The PDK used here is ASAP7 with modified .lib files: the timing, capacitance and power values were changed, while the .lef, .gds and wire RC files are unchanged. All results below are for the modified .lib, and differ from what the original PDK gives.

File: src/rtl/alu_op_qdec.sv
// -----------------------------------------------------------------------------
// alu_op_qdec
//   Decodes a 3-bit select code {A,B,C} into a 4-bit ALU op and queues the
//   result in a DEPTH-entry circular buffer with valid/ready on both sides.
//   The op is zero-extended to OP_W bits before it is stored.
//
// Parameters
//   DEPTH : queue entries (power of two, >= 2)
//   OP_W  : width of out_op (>= 4)
//
// Ports
//   clk       in   single clock, rising edge
//   rst       in   asynchronous, active-high reset
//   in_valid  in   in_sel is valid this cycle
//   in_ready  out  queue can accept a code (registered state only)
//   in_sel    in   select code {A,B,C}
//   flush     in   drop every queued entry at the next edge
//   out_valid out  out_op holds a decoded entry
//   out_ready in   consumer takes the head entry this cycle
//   out_op    out  decoded op at the head of the queue, zero when empty
//   level     out  number of queued entries
//   perf_cnt  out  saturating count of accepted pushes
//                  (present only when ALU_OP_QDEC_PERF_EN is defined)
// -----------------------------------------------------------------------------
module alu_op_qdec #(
  parameter int DEPTH = 4,
  parameter int OP_W  = 4
) (
  input  logic                   clk,
  input  logic                   rst,
  input  logic                   in_valid,
  output logic                   in_ready,
  input  logic [2:0]             in_sel,
  input  logic                   flush,
  output logic                   out_valid,
  input  logic                   out_ready,
  output logic [OP_W-1:0]        out_op,
  output logic [$clog2(DEPTH):0] level
`ifdef ALU_OP_QDEC_PERF_EN
  ,
  output logic [15:0]            perf_cnt
`endif
);

  localparam int PW = $clog2(DEPTH);
  localparam int LW = PW + 1;

  function automatic logic [3:0] decode_sel(input logic [2:0] sel);
    logic [3:0] op;
    case (sel)
      3'b000:  op = 4'b0010;
      3'b001:  op = 4'b0000;
      3'b010:  op = 4'b1101;
      3'b011:  op = 4'b1001;
      3'b100:  op = 4'b0100;
      3'b101:  op = 4'b0001;
      3'b110:  op = 4'b0111;
      default: op = 4'b1010;
    endcase
    return op;
  endfunction

  logic [OP_W-1:0] mem [DEPTH];
  logic [PW-1:0]   wr_ptr;
  logic [PW-1:0]   rd_ptr;
  logic            push;
  logic            pop;

  // Handshake flags come from level alone, so in_ready never sees out_ready
  // and a full queue refuses a push even when a pop happens the same cycle.
  assign in_ready  = (level != LW'(DEPTH));
  assign out_valid = (level != '0);
  assign push      = in_valid && in_ready && !flush;
  assign pop       = out_valid && out_ready && !flush;

  // Head is gated so the output reads zero while empty (stale storage hidden).
  assign out_op = out_valid ? mem[rd_ptr] : '0;

  // Control state: pointers wrap naturally because DEPTH is a power of two.
  always_ff @(posedge clk or posedge rst) begin
    if (rst) begin
      wr_ptr <= '0;
      rd_ptr <= '0;
      level  <= '0;
    end else if (flush) begin
      wr_ptr <= '0;
      rd_ptr <= '0;
      level  <= '0;
    end else begin
      if (push) wr_ptr <= wr_ptr + 1'b1;
      if (pop)  rd_ptr <= rd_ptr + 1'b1;
      if (push && !pop)      level <= level + 1'b1;
      else if (pop && !push) level <= level - 1'b1;
    end
  end

  // Storage: data only, never reset; the cast zero-extends the 4-bit op.
  always_ff @(posedge clk) begin
    if (push) mem[wr_ptr] <= OP_W'(decode_sel(in_sel));
  end

`ifdef ALU_OP_QDEC_PERF_EN
  // Accepted-push counter; survives flush, cleared only by reset.
  always_ff @(posedge clk or posedge rst) begin
    if (rst)                           perf_cnt <= '0;
    else if (push && perf_cnt != 16'hFFFF) perf_cnt <= perf_cnt + 1'b1;
  end
`endif

endmodule

File: config.mk
export PLATFORM = asap7
export DESIGN_NAME = alu_op_qdec
export DESIGN_NICKNAME = d
export VERILOG_FILES = /design/src/rtl/alu_op_qdec.sv
export SDC_FILE = /design/constraint.sdc
export NUM_CORES = 1
export LEC_CHECK = 0
export BUFFER_PORTS_ARGS = -buffer_cell BUFx2_ASAP7_75t_R
export CAP_MARGIN = 25
export CORE_MARGIN = 1
export CORE_UTILIZATION = 38
export CORNER = TC
export CTS_CLUSTER_DIAMETER = 40
export CTS_CLUSTER_SIZE = 20
export DETAILED_ROUTE_END_ITERATION = 6
export GPL_ROUTABILITY_DRIVEN = 0
export GPL_TIMING_DRIVEN = 0
export PLACE_DENSITY = 0.69
export SLEW_MARGIN = 20
export SYNTH_ARGS = -nofsm -noshare
export SYNTH_HDL_FRONTEND = slang
export SYNTH_SLANG_ARGS = --single-unit
export TC_NLDM_LIB_FILES = /design/modified/asap7sc7p5t_AO_RVT_TT_nldm_211120.lib /design/modified/asap7sc7p5t_INVBUF_RVT_TT_nldm_220122.lib /design/modified/asap7sc7p5t_OA_RVT_TT_nldm_211120.lib /design/modified/asap7sc7p5t_SIMPLE_RVT_TT_nldm_211120.lib /design/modified/asap7sc7p5t_SEQ_RVT_TT_nldm_220123.lib
File: constraint.sdc
# times in ps, capacitances in fF
create_clock -name clk -period 400 [get_ports clk]
set_input_delay 40 -clock clk [delete_from_list [all_inputs] [get_ports clk]]
set_output_delay 40 -clock clk [all_outputs]
set_load 2 [all_outputs]
File: asap7_excerpts/config.mk
# Some lines of asap7/config.mk
# A value set with ?= is a default, which the design's own settings replace.
export DONT_USE_CELLS          = *x1p*_ASAP7* *xp*_ASAP7*
export DONT_USE_CELLS          += SDF* ICG*
export PLACE_DENSITY ?= 0.60
export MIN_ROUTING_LAYER       ?= M2
export MIN_CLK_ROUTING_LAYER   ?= M4
export MAX_ROUTING_LAYER       ?= M7
File: asap7_excerpts/tech.lef
# Some lines of asap7/lef/asap7_tech_1x_201209.lef
LAYER M2
  TYPE ROUTING ;
  DIRECTION HORIZONTAL ;
  WIDTH 0.018 ;
  PITCH 0.045 0.036 ;
END M2
LAYER M3
  TYPE ROUTING ;
  DIRECTION VERTICAL ;
  PITCH 0.036 ;
  WIDTH 0.018 ;
END M3
LAYER M4
  TYPE ROUTING ;
  DIRECTION HORIZONTAL ;
  PITCH 0.048 ;
  WIDTH 0.024 ;
END M4
LAYER M5
  TYPE ROUTING ;
  DIRECTION VERTICAL ;
  PITCH 0.048 ;
  WIDTH 0.024 ;
END M5
LAYER M6
  TYPE ROUTING ;
  DIRECTION HORIZONTAL ;
  PITCH 0.064 ;
  WIDTH 0.032 ;
END M6
LAYER M7
  TYPE ROUTING ;
  DIRECTION VERTICAL ;
  PITCH 0.064 ;
  WIDTH 0.032 ;
  TYPE ROUTING ;
  DIRECTION VERTICAL ;
END M7
# Some lines of asap7/lef/asap7sc7p5t_28_R_1x_220121a.lef
SITE asap7sc7p5t
  CLASS CORE ;
  SIZE 0.054 BY 0.270 ;
END asap7sc7p5t
File: asap7_excerpts/setRC.tcl
# Some lines of asap7/setRC.tcl
# Resistance in kohm and capacitance in fF, per um of wire. Final timing uses extracted values instead.
set_layer_rc -layer M2 -resistance 4.62311E-02 -capacitance 1.84542E-01
set_layer_rc -layer M3 -resistance 3.63251E-02 -capacitance 1.53955E-01
set_layer_rc -layer M4 -resistance 2.03083E-02 -capacitance 1.89434E-01
set_layer_rc -layer M5 -resistance 1.93005E-02 -capacitance 1.71593E-01
set_layer_rc -layer M6 -resistance 1.18619E-02 -capacitance 1.76146E-01
set_layer_rc -layer M7 -resistance 1.25311E-02 -capacitance 1.47030E-01
set_wire_rc -signal -resistance 3.23151E-02 -capacitance 1.73323E-01
set_wire_rc -clock -resistance 5.13971E-02 -capacitance 1.44549E-01
File: asap7_excerpts/modified/cells.lib
/* modified .lib: these are not the original PDK's values */
/* Excerpt of the modified library that the flow read. Cells: for some kinds of gate, the type with
   the most total area after synthesis of run 1. It also covers part of the worst setup path after
   layout of run 1. Delay tables are given for some arcs of that path, cut to the rows and columns
   near its slews and loads. Of an arc's conditions, only those that set its delay on the path are
   kept. Further tables are examples, with their first few index points only. Units and nominal
   conditions, the same in each file, are given once. Everything else is left out. */
/* /design/modified/asap7sc7p5t_AO_RVT_TT_nldm_211120.lib (modified) */
library (asap7sc7p5t_AO_RVT_TT_nldm_211120) {
  delay_model : table_lookup;
  capacitive_load_unit (1,ff);
  leakage_power_unit : "1pW";
  time_unit : "1ps";
  voltage_unit : "1V";
  input_threshold_pct_fall : 50;
  input_threshold_pct_rise : 50;
  nom_voltage : 0.7;
  output_threshold_pct_fall : 50;
  output_threshold_pct_rise : 50;
  slew_lower_threshold_pct_fall : 10;
  slew_lower_threshold_pct_rise : 10;
  slew_upper_threshold_pct_fall : 90;
  slew_upper_threshold_pct_rise : 90;
  lu_table_template (delay_template_7x7_x1) {
    variable_1 : input_net_transition;
    variable_2 : total_output_net_capacitance;
  }
  power_lut_template (power_template_7x7_x1) {
    variable_1 : input_transition_time;
    variable_2 : total_output_net_capacitance;
  }
  cell (AOI21x1_ASAP7_75t_R) {
    area : 0.11664;
    leakage_power () {
      value : 67.2883;
    }
    pin (Y) {
      direction : output;
      function : "(!A1 * !B) + (!A2 * !B)";
      max_capacitance : 23.04;
      timing () {
        related_pin : "A1";
        timing_sense : negative_unate;
        timing_type : combinational;
        cell_rise (delay_template_7x7_x1) {
          index_1 ("5, 10, 20");
          index_2 ("0.36, 0.72");
          values ( \
            "7.64831, 9.07864", \
            "8.81575, 10.2325", \
            "10.5576, 12.2632" \
          );
        }
      }
      internal_power () {
        related_pin : "B";
        when : "(!A1 * !A2)";
        rise_power (power_template_7x7_x1) {
          index_1 ("5, 10");
          index_2 ("0.36, 0.72, 1.44");
          values ( \
            "0.139511, 0.141682, 0.144331", \
            "0.136352, 0.139052, 0.141494" \
          );
        }
      }
    }
    pin (A1) {
      direction : input;
      capacitance : 0.789889;
    }
    pin (A2) {
      direction : input;
      capacitance : 0.683935;
    }
    pin (B) {
      direction : input;
      capacitance : 0.805403;
    }
  }
}
/* /design/modified/asap7sc7p5t_INVBUF_RVT_TT_nldm_220122.lib (modified) */
library (asap7sc7p5t_INVBUF_RVT_TT_nldm_211120) {
  lu_table_template (delay_template_7x7_x1) {
    variable_1 : input_net_transition;
    variable_2 : total_output_net_capacitance;
  }
  cell (BUFx2_ASAP7_75t_R) {
    area : 0.0729;
    pin (Y) {
      direction : output;
      function : "A";
      max_capacitance : 92.16;
      timing () {
        related_pin : "A";
        timing_sense : positive_unate;
        timing_type : combinational;
        cell_fall (delay_template_7x7_x1) {
          index_1 ("5, 10");
          index_2 ("1.44, 2.88, 5.76");
          values ( \
            "20.1312, 23.4543, 29.1907", \
            "21.9682, 25.3149, 31.052" \
          );
        }
      }
    }
    pin (A) {
      direction : input;
      capacitance : 0.384681;
    }
  }
  cell (BUFx3_ASAP7_75t_R) {
    area : 0.08748;
    leakage_power () {
      value : 90.0398;
    }
    pin (Y) {
      direction : output;
      function : "A";
      max_capacitance : 92.16;
      timing () {
        related_pin : "A";
        timing_sense : positive_unate;
        timing_type : combinational;
        cell_rise (delay_template_7x7_x1) {
          index_1 ("10, 20, 40");
          index_2 ("5.76, 11.52");
          values ( \
            "25.8568, 34.4512", \
            "29.3875, 37.8897", \
            "35.2392, 43.8485" \
          );
        }
      }
    }
    pin (A) {
      direction : input;
      capacitance : 0.453305;
    }
  }
  cell (INVx1_ASAP7_75t_R) {
    area : 0.04374;
    leakage_power () {
      value : 28.6489;
    }
    pin (Y) {
      direction : output;
      function : "!A";
      max_capacitance : 46.08;
      timing () {
        related_pin : "A";
        timing_sense : negative_unate;
        timing_type : combinational;
        cell_rise (delay_template_7x7_x1) {
          index_1 ("5, 10, 20");
          index_2 ("0.72, 1.44, 2.88");
          values ( \
            "7.73601, 11.0222, 17.4446", \
            "9.74328, 13.0098, 19.3904", \
            "12.9844, 17.1008, 23.7044" \
          );
        }
      }
    }
    pin (A) {
      direction : input;
      capacitance : 0.607529;
    }
  }
}
/* /design/modified/asap7sc7p5t_OA_RVT_TT_nldm_211120.lib (modified) */
library (asap7sc7p5t_OA_RVT_TT_nldm_211120) {
  lu_table_template (delay_template_7x7_x1) {
    variable_1 : input_net_transition;
    variable_2 : total_output_net_capacitance;
  }
  power_lut_template (power_template_7x7_x1) {
    variable_1 : input_transition_time;
    variable_2 : total_output_net_capacitance;
  }
  cell (OA211x2_ASAP7_75t_R) {
    area : 0.11664;
    leakage_power () {
      value : 118.834;
    }
    pin (Y) {
      direction : output;
      function : "(A1 * B * C) + (A2 * B * C)";
      max_capacitance : 92.16;
      timing () {
        related_pin : "B";
        timing_sense : positive_unate;
        timing_type : combinational;
        when : "(A1 * A2 * C)";
        cell_fall (delay_template_7x7_x1) {
          index_1 ("5, 10, 20, 40");
          index_2 ("1.44, 2.88");
          values ( \
            "41.7571, 46.5279", \
            "43.8341, 48.6449", \
            "47.7616, 52.5492", \
            "56.7961, 61.5204" \
          );
        }
      }
      internal_power () {
        related_pin : "C";
        when : "(!A1 * A2 * B)";
        rise_power (power_template_7x7_x1) {
          index_1 ("5, 10");
          index_2 ("1.44, 2.88, 5.76");
          values ( \
            "0.14961, 0.154524, 0.160803", \
            "0.148043, 0.153068, 0.159778" \
          );
        }
      }
    }
    pin (A1) {
      direction : input;
      capacitance : 0.502735;
    }
    pin (A2) {
      direction : input;
      capacitance : 0.532415;
    }
    pin (B) {
      direction : input;
      capacitance : 0.405626;
    }
    pin (C) {
      direction : input;
      capacitance : 0.416588;
    }
  }
  cell (OA21x2_ASAP7_75t_R) {
    area : 0.10206;
    pin (Y) {
      direction : output;
      function : "(A1 * B) + (A2 * B)";
      max_capacitance : 92.16;
      timing () {
        related_pin : "A1";
        timing_sense : positive_unate;
        timing_type : combinational;
        cell_fall (delay_template_7x7_x1) {
          index_1 ("10, 20");
          index_2 ("1.44, 2.88, 5.76");
          values ( \
            "29.889, 34.0264, 40.8623", \
            "32.8921, 37.0246, 43.8647" \
          );
        }
      }
    }
    pin (A1) {
      direction : input;
      capacitance : 0.571325;
    }
    pin (A2) {
      direction : input;
      capacitance : 0.602438;
    }
    pin (B) {
      direction : input;
      capacitance : 0.589834;
    }
  }
}
/* /design/modified/asap7sc7p5t_SIMPLE_RVT_TT_nldm_211120.lib (modified) */
library (asap7sc7p5t_SIMPLE_RVT_TT_nldm_211120) {
  lu_table_template (delay_template_7x7_x1) {
    variable_1 : input_net_transition;
    variable_2 : total_output_net_capacitance;
  }
  cell (AND3x1_ASAP7_75t_R) {
    area : 0.08748;
    leakage_power () {
      value : 79.6004;
    }
    pin (Y) {
      direction : output;
      function : "(A * B * C)";
      max_capacitance : 46.08;
      timing () {
        related_pin : "A";
        timing_sense : positive_unate;
        timing_type : combinational;
        cell_rise (delay_template_7x7_x1) {
          index_1 ("5, 10");
          index_2 ("0.72, 1.44, 2.88");
          values ( \
            "32.4167, 38.0147, 47.5882", \
            "34.3345, 40.0025, 49.466" \
          );
        }
      }
    }
    pin (A) {
      direction : input;
      capacitance : 0.613345;
    }
    pin (B) {
      direction : input;
      capacitance : 0.575136;
    }
    pin (C) {
      direction : input;
      capacitance : 0.574382;
    }
  }
  cell (NAND2x1_ASAP7_75t_R) {
    area : 0.08748;
    leakage_power () {
      value : 75.7255;
    }
    pin (Y) {
      direction : output;
      function : "(!A) + (!B)";
      max_capacitance : 46.08;
      timing () {
        related_pin : "B";
        timing_sense : negative_unate;
        timing_type : combinational;
        cell_fall (delay_template_7x7_x1) {
          index_1 ("20, 40");
          index_2 ("0.72, 1.44");
          values ( \
            "11.5439, 14.8129", \
            "14.5812, 19.0961" \
          );
        }
      }
    }
    pin (A) {
      direction : input;
      capacitance : 0.831754;
    }
    pin (B) {
      direction : input;
      capacitance : 0.831878;
    }
  }
  cell (NOR2x1_ASAP7_75t_R) {
    area : 0.08748;
    leakage_power () {
      value : 41.0314;
    }
    pin (Y) {
      direction : output;
      function : "(!A * !B)";
      max_capacitance : 46.08;
      timing () {
        related_pin : "A";
        timing_sense : negative_unate;
        timing_type : combinational;
        cell_rise (delay_template_7x7_x1) {
          index_1 ("5, 10");
          index_2 ("0.72, 1.44, 2.88");
          values ( \
            "9.02126, 11.7484, 17.1208", \
            "10.4828, 13.2314, 18.6318" \
          );
        }
      }
    }
    pin (A) {
      direction : input;
      capacitance : 1.0314;
    }
    pin (B) {
      direction : input;
      capacitance : 1.0477;
    }
  }
  cell (OR3x1_ASAP7_75t_R) {
    area : 0.08748;
    leakage_power () {
      value : 81.0049;
    }
    pin (Y) {
      direction : output;
      function : "(A) + (B) + (C)";
      max_capacitance : 46.08;
      timing () {
        related_pin : "A";
        timing_sense : positive_unate;
        timing_type : combinational;
        cell_rise (delay_template_7x7_x1) {
          index_1 ("5, 10");
          index_2 ("0.72, 1.44");
          values ( \
            "11.0429, 13.5829", \
            "12.4337, 14.969" \
          );
        }
      }
    }
    pin (A) {
      direction : input;
      capacitance : 0.567849;
    }
    pin (B) {
      direction : input;
      capacitance : 0.53094;
    }
    pin (C) {
      direction : input;
      capacitance : 0.531214;
    }
  }
  cell (TIEHIx1_ASAP7_75t_R) {
    area : 0.04374;
    leakage_power () {
      value : 0.710235;
    }
    pin (H) {
      direction : output;
      function : "1";
    }
  }
  cell (XNOR2x1_ASAP7_75t_R) {
    area : 0.17496;
    leakage_power () {
      value : 155.673;
    }
    pin (Y) {
      direction : output;
      function : "(A * B) + (!A * !B)";
      max_capacitance : 46.08;
      timing () {
        related_pin : "A";
        timing_sense : positive_unate;
        timing_type : combinational;
        when : "B";
        cell_rise (delay_template_7x7_x1) {
          index_1 ("5, 10, 20");
          index_2 ("0.72, 1.44");
          values ( \
            "28.2092, 31.3893", \
            "30.3101, 33.3503", \
            "34.8914, 37.9164" \
          );
        }
      }
    }
    pin (A) {
      direction : input;
      capacitance : 1.23084;
    }
    pin (B) {
      direction : input;
      capacitance : 1.22824;
    }
  }
}
/* /design/modified/asap7sc7p5t_SEQ_RVT_TT_nldm_220123.lib (modified) */
library (asap7sc7p5t_SEQ_RVT_TT_nldm_220123) {
  lu_table_template (delay_template_7x7) {
    variable_1 : input_net_transition;
    variable_2 : total_output_net_capacitance;
  }
  power_lut_template (passive_power_template_7x1) {
    variable_1 : input_transition_time;
  }
  cell (DFFASRHQNx1_ASAP7_75t_R) {
    area : 0.37908;
    pin (QN) {
      direction : output;
      function : "IQN";
      max_capacitance : 46.08;
      timing () {
        related_pin : "CLK";
        timing_sense : non_unate;
        timing_type : rising_edge;
        cell_rise (delay_template_7x7) {
          index_1 ("10, 20, 40, 80");
          index_2 ("0.72, 1.44");
          values ( \
            "46.1193, 50.6302", \
            "49.0385, 53.5644", \
            "53.8923, 58.4044", \
            "60.7604, 65.2796" \
          );
        }
      }
    }
    pin (CLK) {
      direction : input;
      capacitance : 0.361061;
    }
    pin (D) {
      direction : input;
      capacitance : 0.43811;
    }
    pin (RESETN) {
      direction : input;
      capacitance : 0.577036;
    }
    pin (SETN) {
      direction : input;
      capacitance : 0.841971;
    }
    ff (IQN,IQNN) {
      clear : "!SETN";
      clocked_on : "CLK";
      next_state : "!D";
      preset : "!RESETN";
    }
  }
  cell (DFFHQNx1_ASAP7_75t_R) {
    area : 0.2916;
    leakage_power () {
      value : 101.084;
    }
    pin (QN) {
      direction : output;
      function : "IQN";
      max_capacitance : 46.08;
    }
    pin (CLK) {
      direction : input;
      capacitance : 0.370294;
      internal_power () {
        when : "(!D * !QN)";
        fall_power (passive_power_template_7x1) {
          index_1 ("5, 10, 20");
          values ( \
            "0.516453, 0.513365, 0.508055" \
          );
        }
      }
    }
    pin (D) {
      direction : input;
      capacitance : 0.435881;
    }
    ff (IQN,IQNN) {
      clocked_on : "CLK";
      next_state : "!D";
    }
  }
}
# results with the modified .lib
Use of the excerpt's cells after synthesis of run 1:

Cells by type
* DFFHQNx1: count 16, area of all instances 4.666 µm²
* DFFASRHQNx1: count 7, area of all instances 2.654 µm²
* AOI21x1: count 12, area of all instances 1.400 µm²
* OA211x2: count 10, area of all instances 1.166 µm²
* AND3x1: count 13, area of all instances 1.137 µm²
* OA21x2: count 11, area of all instances 1.123 µm²
* NAND2x1: count 12, area of all instances 1.050 µm²
* OR3x1: count 12, area of all instances 1.050 µm²
* INVx1: count 18, area of all instances 0.787 µm²
* BUFx3: count 5, area of all instances 0.437 µm²
* NOR2x1: count 3, area of all instances 0.262 µm²
* XNOR2x1: count 1, area of all instances 0.175 µm²
* BUFx2: count 2, area of all instances 0.146 µm²
* TIEHIx1: count 1, area of all instances 0.044 µm²
* other types (17): count 31, area of all instances 3.528 µm²
* total: count 154, area of all instances 19.625 µm²

Slew, load and delay along the final worst setup path of run 1:

Extracted parasitics: loads include the wires, and delays are computed at the effective capacitance, not at the whole load.

* path type: register -> output
* launch clock arrival: 49.1 ps

Arcs
* DFFASRHQNx1: timing arc CLK->QN, edge in and out rise->rise, wire delay to the input 0.0 ps, input slew 36.5 ps, fanout 1, load capacitance 0.76 fF, cell delay 53.3 ps
* BUFx4f: timing arc A->Y, edge in and out rise->rise, wire delay to the input 0.1 ps, input slew 16.6 ps, fanout 8, load capacitance 7.78 fF, cell delay 27.3 ps
* BUFx3: timing arc A->Y, edge in and out rise->rise, wire delay to the input 1.5 ps, input slew 24.7 ps, fanout 10, load capacitance 7.10 fF, cell delay 32.5 ps
* NAND2x1: timing arc B->Y, edge in and out rise->fall, wire delay to the input 0.9 ps, input slew 28.1 ps, fanout 1, load capacitance 0.52 fF, cell delay 11.7 ps
* OA211x2: timing arc B->Y, edge in and out fall->fall, wire delay to the input 0.0 ps, input slew 12.9 ps, fanout 1, load capacitance 0.87 fF, cell delay 43.1 ps
* OA21x2: timing arc A1->Y, edge in and out fall->fall, wire delay to the input 0.1 ps, input slew 15.9 ps, fanout 1, load capacitance 0.46 fF, cell delay 28.9 ps
* BUFx2: timing arc A->Y, edge in and out fall->fall, wire delay to the input 0.0 ps, input slew 9.5 ps, fanout 1, load capacitance 2.34 fF, cell delay 23.7 ps

* arrival: 272.5 ps
* required time: 360.0 ps
* setup slack: 87.5 ps

# results with the modified .lib
==> out/results.txt, run 1 <==
Ys Warns: 1
nets@finish: 187
gr ovfl total: 0
DIE HEIGHT: 9.19 um
WS Path Type: reg -> out
drt pass-1 iters: 2
Rel. slew slack: 80.8%
CTS tree: built
Fill cells: 274
Core ar.: 50.0 um2
CTS Buf Count: 3
Gate Count Post-Synth: 154
Yosys top cell by area: DFFHQNx1
Util after Layout: 45.4%
Post-CTS Setup Inserts: 0
Critical Path End Type: output pin
# IOs: 17
antenna cells: 0
DR vias: 1353
post-CTS sizing: 0
failing checks: hold timing
# rows: 26
number of routed nets with antenna violations: 0
Hold/Removal Path Class: in -> async
Max VDD drop: 1.43 mV
Yosys reg bits: 23
worst endpoint required time: 360 ps
first-pass GRT wire length: 540 um
Tmin final: 313 ps
CP Launch Type: flip-flop
clock sink count: 23
Final HPWL DP: 252 um
Setup Viol. Count Final: 0
die area: 84.4 um2
CP arrival: 273 ps
largest net degree at the start of global routing: 14
GRT Overall Usage: 4.87%
Leak: 10.7 nW
drc violations: 0
most frequent cells in the layout: BUFx2 (19), INVx1 (18), DFFHQNx1 (16), AND3x1 (13)
Slew Limit Fails: 0
drt wl/cell: 1.39 um
Seq/Total Area, Yosys: 37.3%
Vias per Instance: 5.88
pwr/cell area: 7220 nW/um2
Clock Tree Buf Depth: 2
Port Buf Inserts: 14
overall power: 164 uW
Worst-path clk slew: 37 ps
distinct cell type count after synthesis: 31
initial core utilization: 39.2%
final period utilization: 78.1%
syn avg cell area: 0.127 um2
area share of the largest cell type after synthesis: 23.8%
die width: 9.19 um
Worst-Skew Late Latency: 50 ps
skew final: 3.74 ps
DRT iter0 DRCs: 30
hold slack: -0.00928 ps
Slew @ Worst Pin: 61.6 ps
unrepaired setup endpoints after global routing: false
Final TNS setup: 0 ps
Max Cap Viol: 0
htree depth: 1
share of cells above drive strength 1: 36.0%
Area Overhead vs Synth: 15.7%
result of the run: finished, violations left
DRT Wirelength: 319 um
most common cell after layout, fill and taps aside: BUFx2
Mapped Area: 19.6 um2
hold buffer count at CTS: 0
ranking of synthesized cells by area: DFFHQNx1 (24%), DFFASRHQNx1 (14%), AOI21x1 (7.1%), OA211x2 (5.9%), AND3x1 (5.8%)
CP max FO: 10
CTS root buf: BUFx2
vias in the first global route: 1286
Hold Violations, Final: 1
Fmax: 3200 MHz
## power breakdown
group	switching, mW	total (mW)	internal (mW)
Combinational	0.0254	0.0483	0.0228
Clock	0.0174	0.0242	0.00684
Sequential	0.0115	0.0913	0.0799
Total	0.0543	0.164	0.110
## metrics by stage
step | cell area (um2) | hold WS (ps) | setup slack, ps | cells
2_1_floorplan | 19.9 | 35.4 | 175 | 160
3_3_place_gp | 22.4 | 44.2 | 148 | 226
3_5_place_dp | 22.4 | 44.9 | 147 | 226
4_1_cts | 22.7 | 0.0423 | 86.7 | 230
5_1_grt | 22.7 | 0.262 | 75.9 | 230
6_report | 22.7 | -0.00928 | 87.5 | 230
## metal layers
layer	vias to the layer above	track usage [%]	wire, um
M7	-	0	0
M6	0	0	0
M5	0	1.85	12
M4	13	1.39	20
M3	51	8.90	144
M2	735	11.6	142
M1	554	-	-
## cell usage after synthesis (all sizes together)
| cell | number |
|---|---|
| INV | 21 |
| DFFHQN | 16 |
| AND3 | 15 |
| NAND2 | 13 |
| OR3 | 13 |
| AOI21 | 12 |
| BUF | 11 |
| OA21 | 11 |
| OA211 | 10 |
| DFFASRHQN | 7 |
| OAI21 | 7 |
| AND2 | 3 |
| AO21 | 3 |
| NOR2 | 3 |
| XNOR2 | 2 |
| XOR2 | 2 |
| AOI22 | 1 |
| OA33 | 1 |
| OR2 | 1 |
| OR4 | 1 |
| TIEHI | 1 |
## flip-flops by register name, indices dropped and copies added, names as in the netlist
signal,cells
mem,16
rd_ptr,2
level,3
wr_ptr,2
## cells by family after synthesis
family | synth area share [%]
AOI/OAI and AO/OA | 25.8
xor gates and xnor gates | 3.42
buffers and inverters | 10.5
DFF | 37.3
other | 0.223
and+or+nand+nor | 22.7
## layout make-up
| cell class | count | area, um2 | area share (%) |
|---|---|---|---|
| multi-input combinational | 98 | 10.2 | 44.9 |
| sequential | 23 | 7.32 | 32.2 |
| tap | 52 | 1.52 | 6.68 |
| buffer | 11 | 1.11 | 4.88 |
| timing repair buffer | 14 | 1.02 | 4.50 |
| inverter | 21 | 0.962 | 4.24 |
| tie | 7 | 0.306 | 1.35 |
| clock buffer | 3 | 0.219 | 0.963 |
| clock inverter | 1 | 0.0583 | 0.257 |
## worst paths after layout
path | startpoint | end | slack (ps) | cells past startpoint
worst max-delay path | rd_ptr[1] | out_op[1] | 87 | 6
worst min-delay path | rst | wr_ptr[1] | -0.009 | 2
worst max register to register | level[1] | rd_ptr[1] | 179 | 5
worst min register to register | mem[2][3] | mem[2][3] | 44 | 1
max in group asynchronous | rst | rd_ptr[0] | 382 | 2
min in group clk | flush | level[0] | 28 | 3
## critical path, cell delays in order (launching register included)
cell	delay, ps
DFFASRHQNx1	53
BUFx4f	27
BUFx3	32
NAND2x1	12
OA211x2	43
OA21x2	29
BUFx2	24
No activity file was read; power rests on OpenSTA's default activity.
==> run 2: changes to the inputs <==
==> constraint.sdc (replaced) <==
# times in ps, capacitances in fF
create_clock -name clk -period 327 [get_ports clk]
set_input_delay 32.7 -clock clk [delete_from_list [all_inputs] [get_ports clk]]
set_output_delay 32.7 -clock clk [all_outputs]
set_load 2 [all_outputs]
# results with the modified .lib
==> run 2 against run 1 <==
Effect of this change:
- the flow now finishes without violations
- global-route usage hardly changed
- critical path depth stayed put
- clock skew is 0.22 ps lower
- via count is 0.22% lower
- setup slack worse by 66 ps
- largest cell class unchanged
- core utilization is 0.15 points higher
- sequential share of layout area is 0.10 points lower
- clock power is 23% higher
- sequential power is 23% higher
- die area stayed put
- total power is 23% higher
==> out/results.txt, run 2 (synthesized netlist as in run 1, its figures left out) <==
number of routed nets with antenna violations: 0
Most flops, register: mem
Leak: 10.7 nW
CTS Buf Count: 3
Final HPWL DP: 252 um
Reg area: 7.32 um2
CTS tree: built
Slew @ Worst Pin: 61.6 ps
Final TNS setup: 0 ps
Hold Violations, Final: 0
worst flop-to-flop path startpoint: level[1]
Fmax: 3280 MHz
overall power: 201 uW
Vias per Instance: 5.84
Worst-path clk slew: 36 ps
most frequent cells in the layout: BUFx2 (20), INVx1 (18), DFFHQNx1 (16), AND3x1 (13)
DRT iter0 DRCs: 38
Logic pwr share: 29.6%
CP arrival: 272 ps
CTS root buf: BUFx2
FF-to-FF End: rd_ptr[1]
# IOs: 17
DRT Wirelength: 320 um
die width: 9.19 um
first-pass GRT wire length: 544 um
nets@finish: 188
Critical Path Source: rd_ptr[1]
# rows: 26
sw power: 66.6 uW
htree depth: 1
clock share of power: 14.8%
Rel. slew slack: 80.8%
post-route insts no fill: 231
initial core utilization: 39.2%
DR vias: 1350
M3 wire length: 144 um
vias in the first global route: 1295
Area Overhead vs Synth: 16.0%
worst endpoint required time: 294 ps
WS Path Type: reg -> out
Worst-Skew Late Latency: 50 ps
share of cells above drive strength 1: 36.3%
drt pass-1 iters: 2
pwr/cell area: 8810 nW/um2
Port Buf Inserts: 14
Util after Layout: 45.5%
Sw Share: 33.2%
R2R cell count: 5
DIE HEIGHT: 9.19 um
Max Cap Viol: 0
leading registers by flop count: mem: 16 flops, level: 3 flops
critical path endpoint: out_op[1]
Core ar.: 50.0 um2
drt wl/cell: 1.39 um
drc violations: 0
max reg flops: 16
Clock Tree Buf Depth: 2
Tmin final: 305 ps
Slew Limit Fails: 0
Hold/Removal Path Class: in -> async
Max VDD drop: 1.75 mV
M2 wire length: 143 um
CP Launch Type: flip-flop
die area: 84.4 um2
Critical Path End Type: output pin
Setup Viol. Count Final: 0
clock sink count: 23
Fill cells: 275
cell-internal power: 134 uW
antenna cells: 0
final period utilization: 93.3%
skew final: 3.52 ps
unrepaired setup endpoints after global routing: false
reg2reg setup slack: 106 ps
placed insts: 226
result of the run: completed
sequential share of power: 55.7%
area of the multi-input gates: 10.2 um2
most common cell after layout, fill and taps aside: BUFx2
CP max FO: 10
M4 wire len: 20 um
GRT Overall Usage: 4.89%
largest net degree at the start of global routing: 14
gr ovfl total: 0
==> run 2: cell count changes in the layout (fill, tap and decap cells not counted), sizes merged <==
cell,before,now
BUF,28,29
==> run 2: cell type report <==
cell class	instances	area share, %
Clock inverter	1	0.256
Tie cell	7	1.34
Sequential cell	23	32.1
Multi-Input combinational cell	98	44.8
Timing Repair Buffer	15	4.80
Tap cell	52	6.66
Inverter	21	4.23
Clock buffer	3	0.960
Buffer	11	4.87
==> run 2: power by group through the flow <==
stage	Combinational [mW]	Clock (mW)	Sequential [mW]
2_1_floorplan	0.0500	0	0.113
3_3_place_gp	0.0588	0	0.115
3_5_place_dp	0.0595	0	0.115
4_1_cts	0.0597	0.0307	0.112
5_1_grt	0.0639	0.0327	0.113
6_report	0.0593	0.0297	0.112
==> run 2: timing repair <==
item / 4_1_cts / 5_1_grt
setup buffers: 0 / 0
hold buffers: 1 / 0
resized for setup: 0 / 0
endpoints found under the hold margin: 7 / 0
==> run 2: routing by layer <==
layer	GRT usage [%]	share of wire, %	up-vias
M2	11.7	45	734
M6	0	0	0
M3	8.98	45	47
M7	0	0	-
M1	-	-	556
M4	1.39	6.3	13
M5	1.80	3.8	0
==> run 2: worst min path at each step <==
stage                          from        end  depth (start not counted)
after floorplan                 rst   level[0]                          1
after global placement    mem[2][0]  mem[2][0]                          1
after detailed placement  mem[2][3]  mem[2][3]                          1
after CTS                       rst   level[0]                          3
after global routing            rst   level[0]                          3
final                           rst  wr_ptr[1]                          3
==> run 2: critical path, stage by stage (launching register included) <==
cell         delay [ps]
DFFASRHQNx1          53
BUFx4f               27
BUFx3                32
NAND2x1              12
OA211x2              43
OA21x2               29
BUFx2                24
==> run 2: stage by stage <==
step	setup WS (ps)	cell area [um2]	hold slack (ps)
2_1_floorplan	109	19.9	28.1
3_3_place_gp	82.2	22.4	44.2
3_5_place_dp	80.8	22.4	44.9
4_1_cts	21.0	22.8	10.9
5_1_grt	10.2	22.8	12.3
6_report	22.0	22.8	11.0
==> run 3: changes to the inputs <==
--- a/config.mk
+++ b/config.mk
@@ -13,9 +13,10 @@
 export CTS_CLUSTER_DIAMETER = 40
 export CTS_CLUSTER_SIZE = 20
 export DETAILED_ROUTE_END_ITERATION = 6
-export GPL_ROUTABILITY_DRIVEN = 0
+export GPL_ROUTABILITY_DRIVEN = 1
 export GPL_TIMING_DRIVEN = 0
 export PLACE_DENSITY = 0.69
+export RECOVER_POWER = 25
 export SLEW_MARGIN = 20
 export SYNTH_ARGS = -nofsm -noshare
 export SYNTH_HDL_FRONTEND = slang
# results with the modified .lib
==> run 3 against run 2 <==
Effect of this change:
- setup slack worse by 0.14 ps
- clock-buffer cell count unchanged
- clock power about the same
- clock skew up 0.14 ps
- hold slack better by 0.11 ps
- non-clock buffer count unchanged
- die area unchanged
- combinational power down 0.8%
- sequential share of layout area up 0.10 points
==> out/results.txt, run 3 (synthesized netlist as in run 1, its figures left out) <==
result of the run: completed
hold buffer count at CTS: 1
Hold/Removal Path Class: in -> async
skew final: 3.66 ps
Slew @ Worst Pin: 61.6 ps
Worst-path clk slew: 37 ps
unrepaired setup endpoints after global routing: false
pwr/cell area: 8810 nW/um2
htree depth: 1
drc violations: 0
# rows: 26
Final Worst Setup Slack: 21.8 ps
DR vias: 1347
design area: 22.7 um2
Util after Layout: 45.4%
share of cells above drive strength 1: 36.3%
CP arrival: 272 ps
Critical Path End Type: output pin
clock sink count: 23
Worst-Skew Late Latency: 50 ps
overall power: 200 uW
post-CTS sizing: 0
worst endpoint required time: 294 ps
post-route insts no fill: 231
placed insts: 226
Max VDD drop: 1.74 mV
Setup Viol. Count Final: 0
gr ovfl total: 0
GRT Overall Usage: 4.89%
GP Congestion: 0.484
largest net degree at the start of global routing: 14
Clock Tree Buf Depth: 2
Port Buf Inserts: 14
CP max FO: 10
DIE HEIGHT: 9.19 um
die width: 9.19 um
die area: 84.4 um2
Leak: 10.6 nW
Final HPWL DP: 252 um
Fill cells: 276
CTS tree: built
CTS Buf Count: 3
most common cell after layout, fill and taps aside: BUFx2
drt pass-1 iters: 2
Most flops, register: mem
CP Launch Type: flip-flop
DRT Wirelength: 320 um
Core ar.: 50.0 um2
most frequent cells in the layout: BUFx2 (21), INVx1 (18), DFFHQNx1 (16), AND3x1 (13)
initial core utilization: 39.2%
Final TNS setup: 0 ps
# IOs: 17
Area after DPL: 22.4 um2
Tmin final: 305 ps
Hold Violations, Final: 0
DRT iter0 DRCs: 38
Slew Limit Fails: 0
hold slack: 11.1 ps
WS Path Type: reg -> out
antenna cells: 0
Rel. slew slack: 80.8%
Vias per Instance: 5.83
Max Cap Viol: 0
Fmax: 3280 MHz
leading registers by flop count: mem: 16 flops, level: 3 flops
nets@finish: 188
vias in the first global route: 1295
Setup Slack @ Placement: 80.8 ps
Post-CTS Setup Inserts: 0
CTS root buf: BUFx2
drt wl/cell: 1.39 um
number of routed nets with antenna violations: 0
Area Overhead vs Synth: 15.7%
first-pass GRT wire length: 544 um
max reg flops: 16
final period utilization: 93.3%
[run 3: area by class of cell]
type | instances | area (um2) | share of cell area (%)
Multi-Input combinational cell | 98 | 10.2 | 44.9
Sequential cell | 23 | 7.32 | 32.2
Clock inverter | 1 | 0.0583 | 0.257
Inverter | 21 | 0.962 | 4.24
Buffer | 11 | 1.04 | 4.56
Clock buffer | 3 | 0.219 | 0.963
Timing Repair Buffer | 15 | 1.09 | 4.82
Tap cell | 52 | 1.52 | 6.68
Tie cell | 7 | 0.306 | 1.35
[run 3: critical path: stages, from the launching register on]
cell and delay, ps:
DFFASRHQNx1 53, BUFx4f 27, BUFx3 32, NAND2x1 12, OA211x2 43, OA21x2 29
BUFx2 24
[run 3: where the power goes]
group	total [mW]	leakage (nW)	internal (mW)	switching, mW
combinational	0.0588	8.43	0.0276	0.0312
clock	0.0296	0.119	0.00837	0.0212
sequential	0.112	2.06	0.0977	0.0140
total	0.200	10.6	0.134	0.0664
[run 3: path summary, 6_finish.rpt]
| check | start | to | slack [ps] | cells after the start |
|---|---|---|---|---|
| worst min register to register | mem[2][3] | mem[2][3] | 44 | 1 |
| worst min-delay path | rst | wr_ptr[1] | 11 | 3 |
| max in group asynchronous | rst | rd_ptr[0] | 298 | 3 |
| min in group clk | flush | level[0] | 21 | 3 |
| worst max register to register | level[0] | rd_ptr[1] | 97 | 5 |
| worst max-delay path | rd_ptr[1] | out_op[1] | 22 | 6 |
[run 3: metal layers]
| layer | share of wire [%] | GRT usage, % | wire length [um] |
|---|---|---|---|
| M2 | 45 | 11.7 | 144 |
| M3 | 45 | 8.98 | 144 |
| M4 | 5.9 | 1.39 | 19 |
| M5 | 3.8 | 1.80 | 12 |
| M6 | 0 | 0 | 0 |
| M7 | 0 | 0 | 0 |
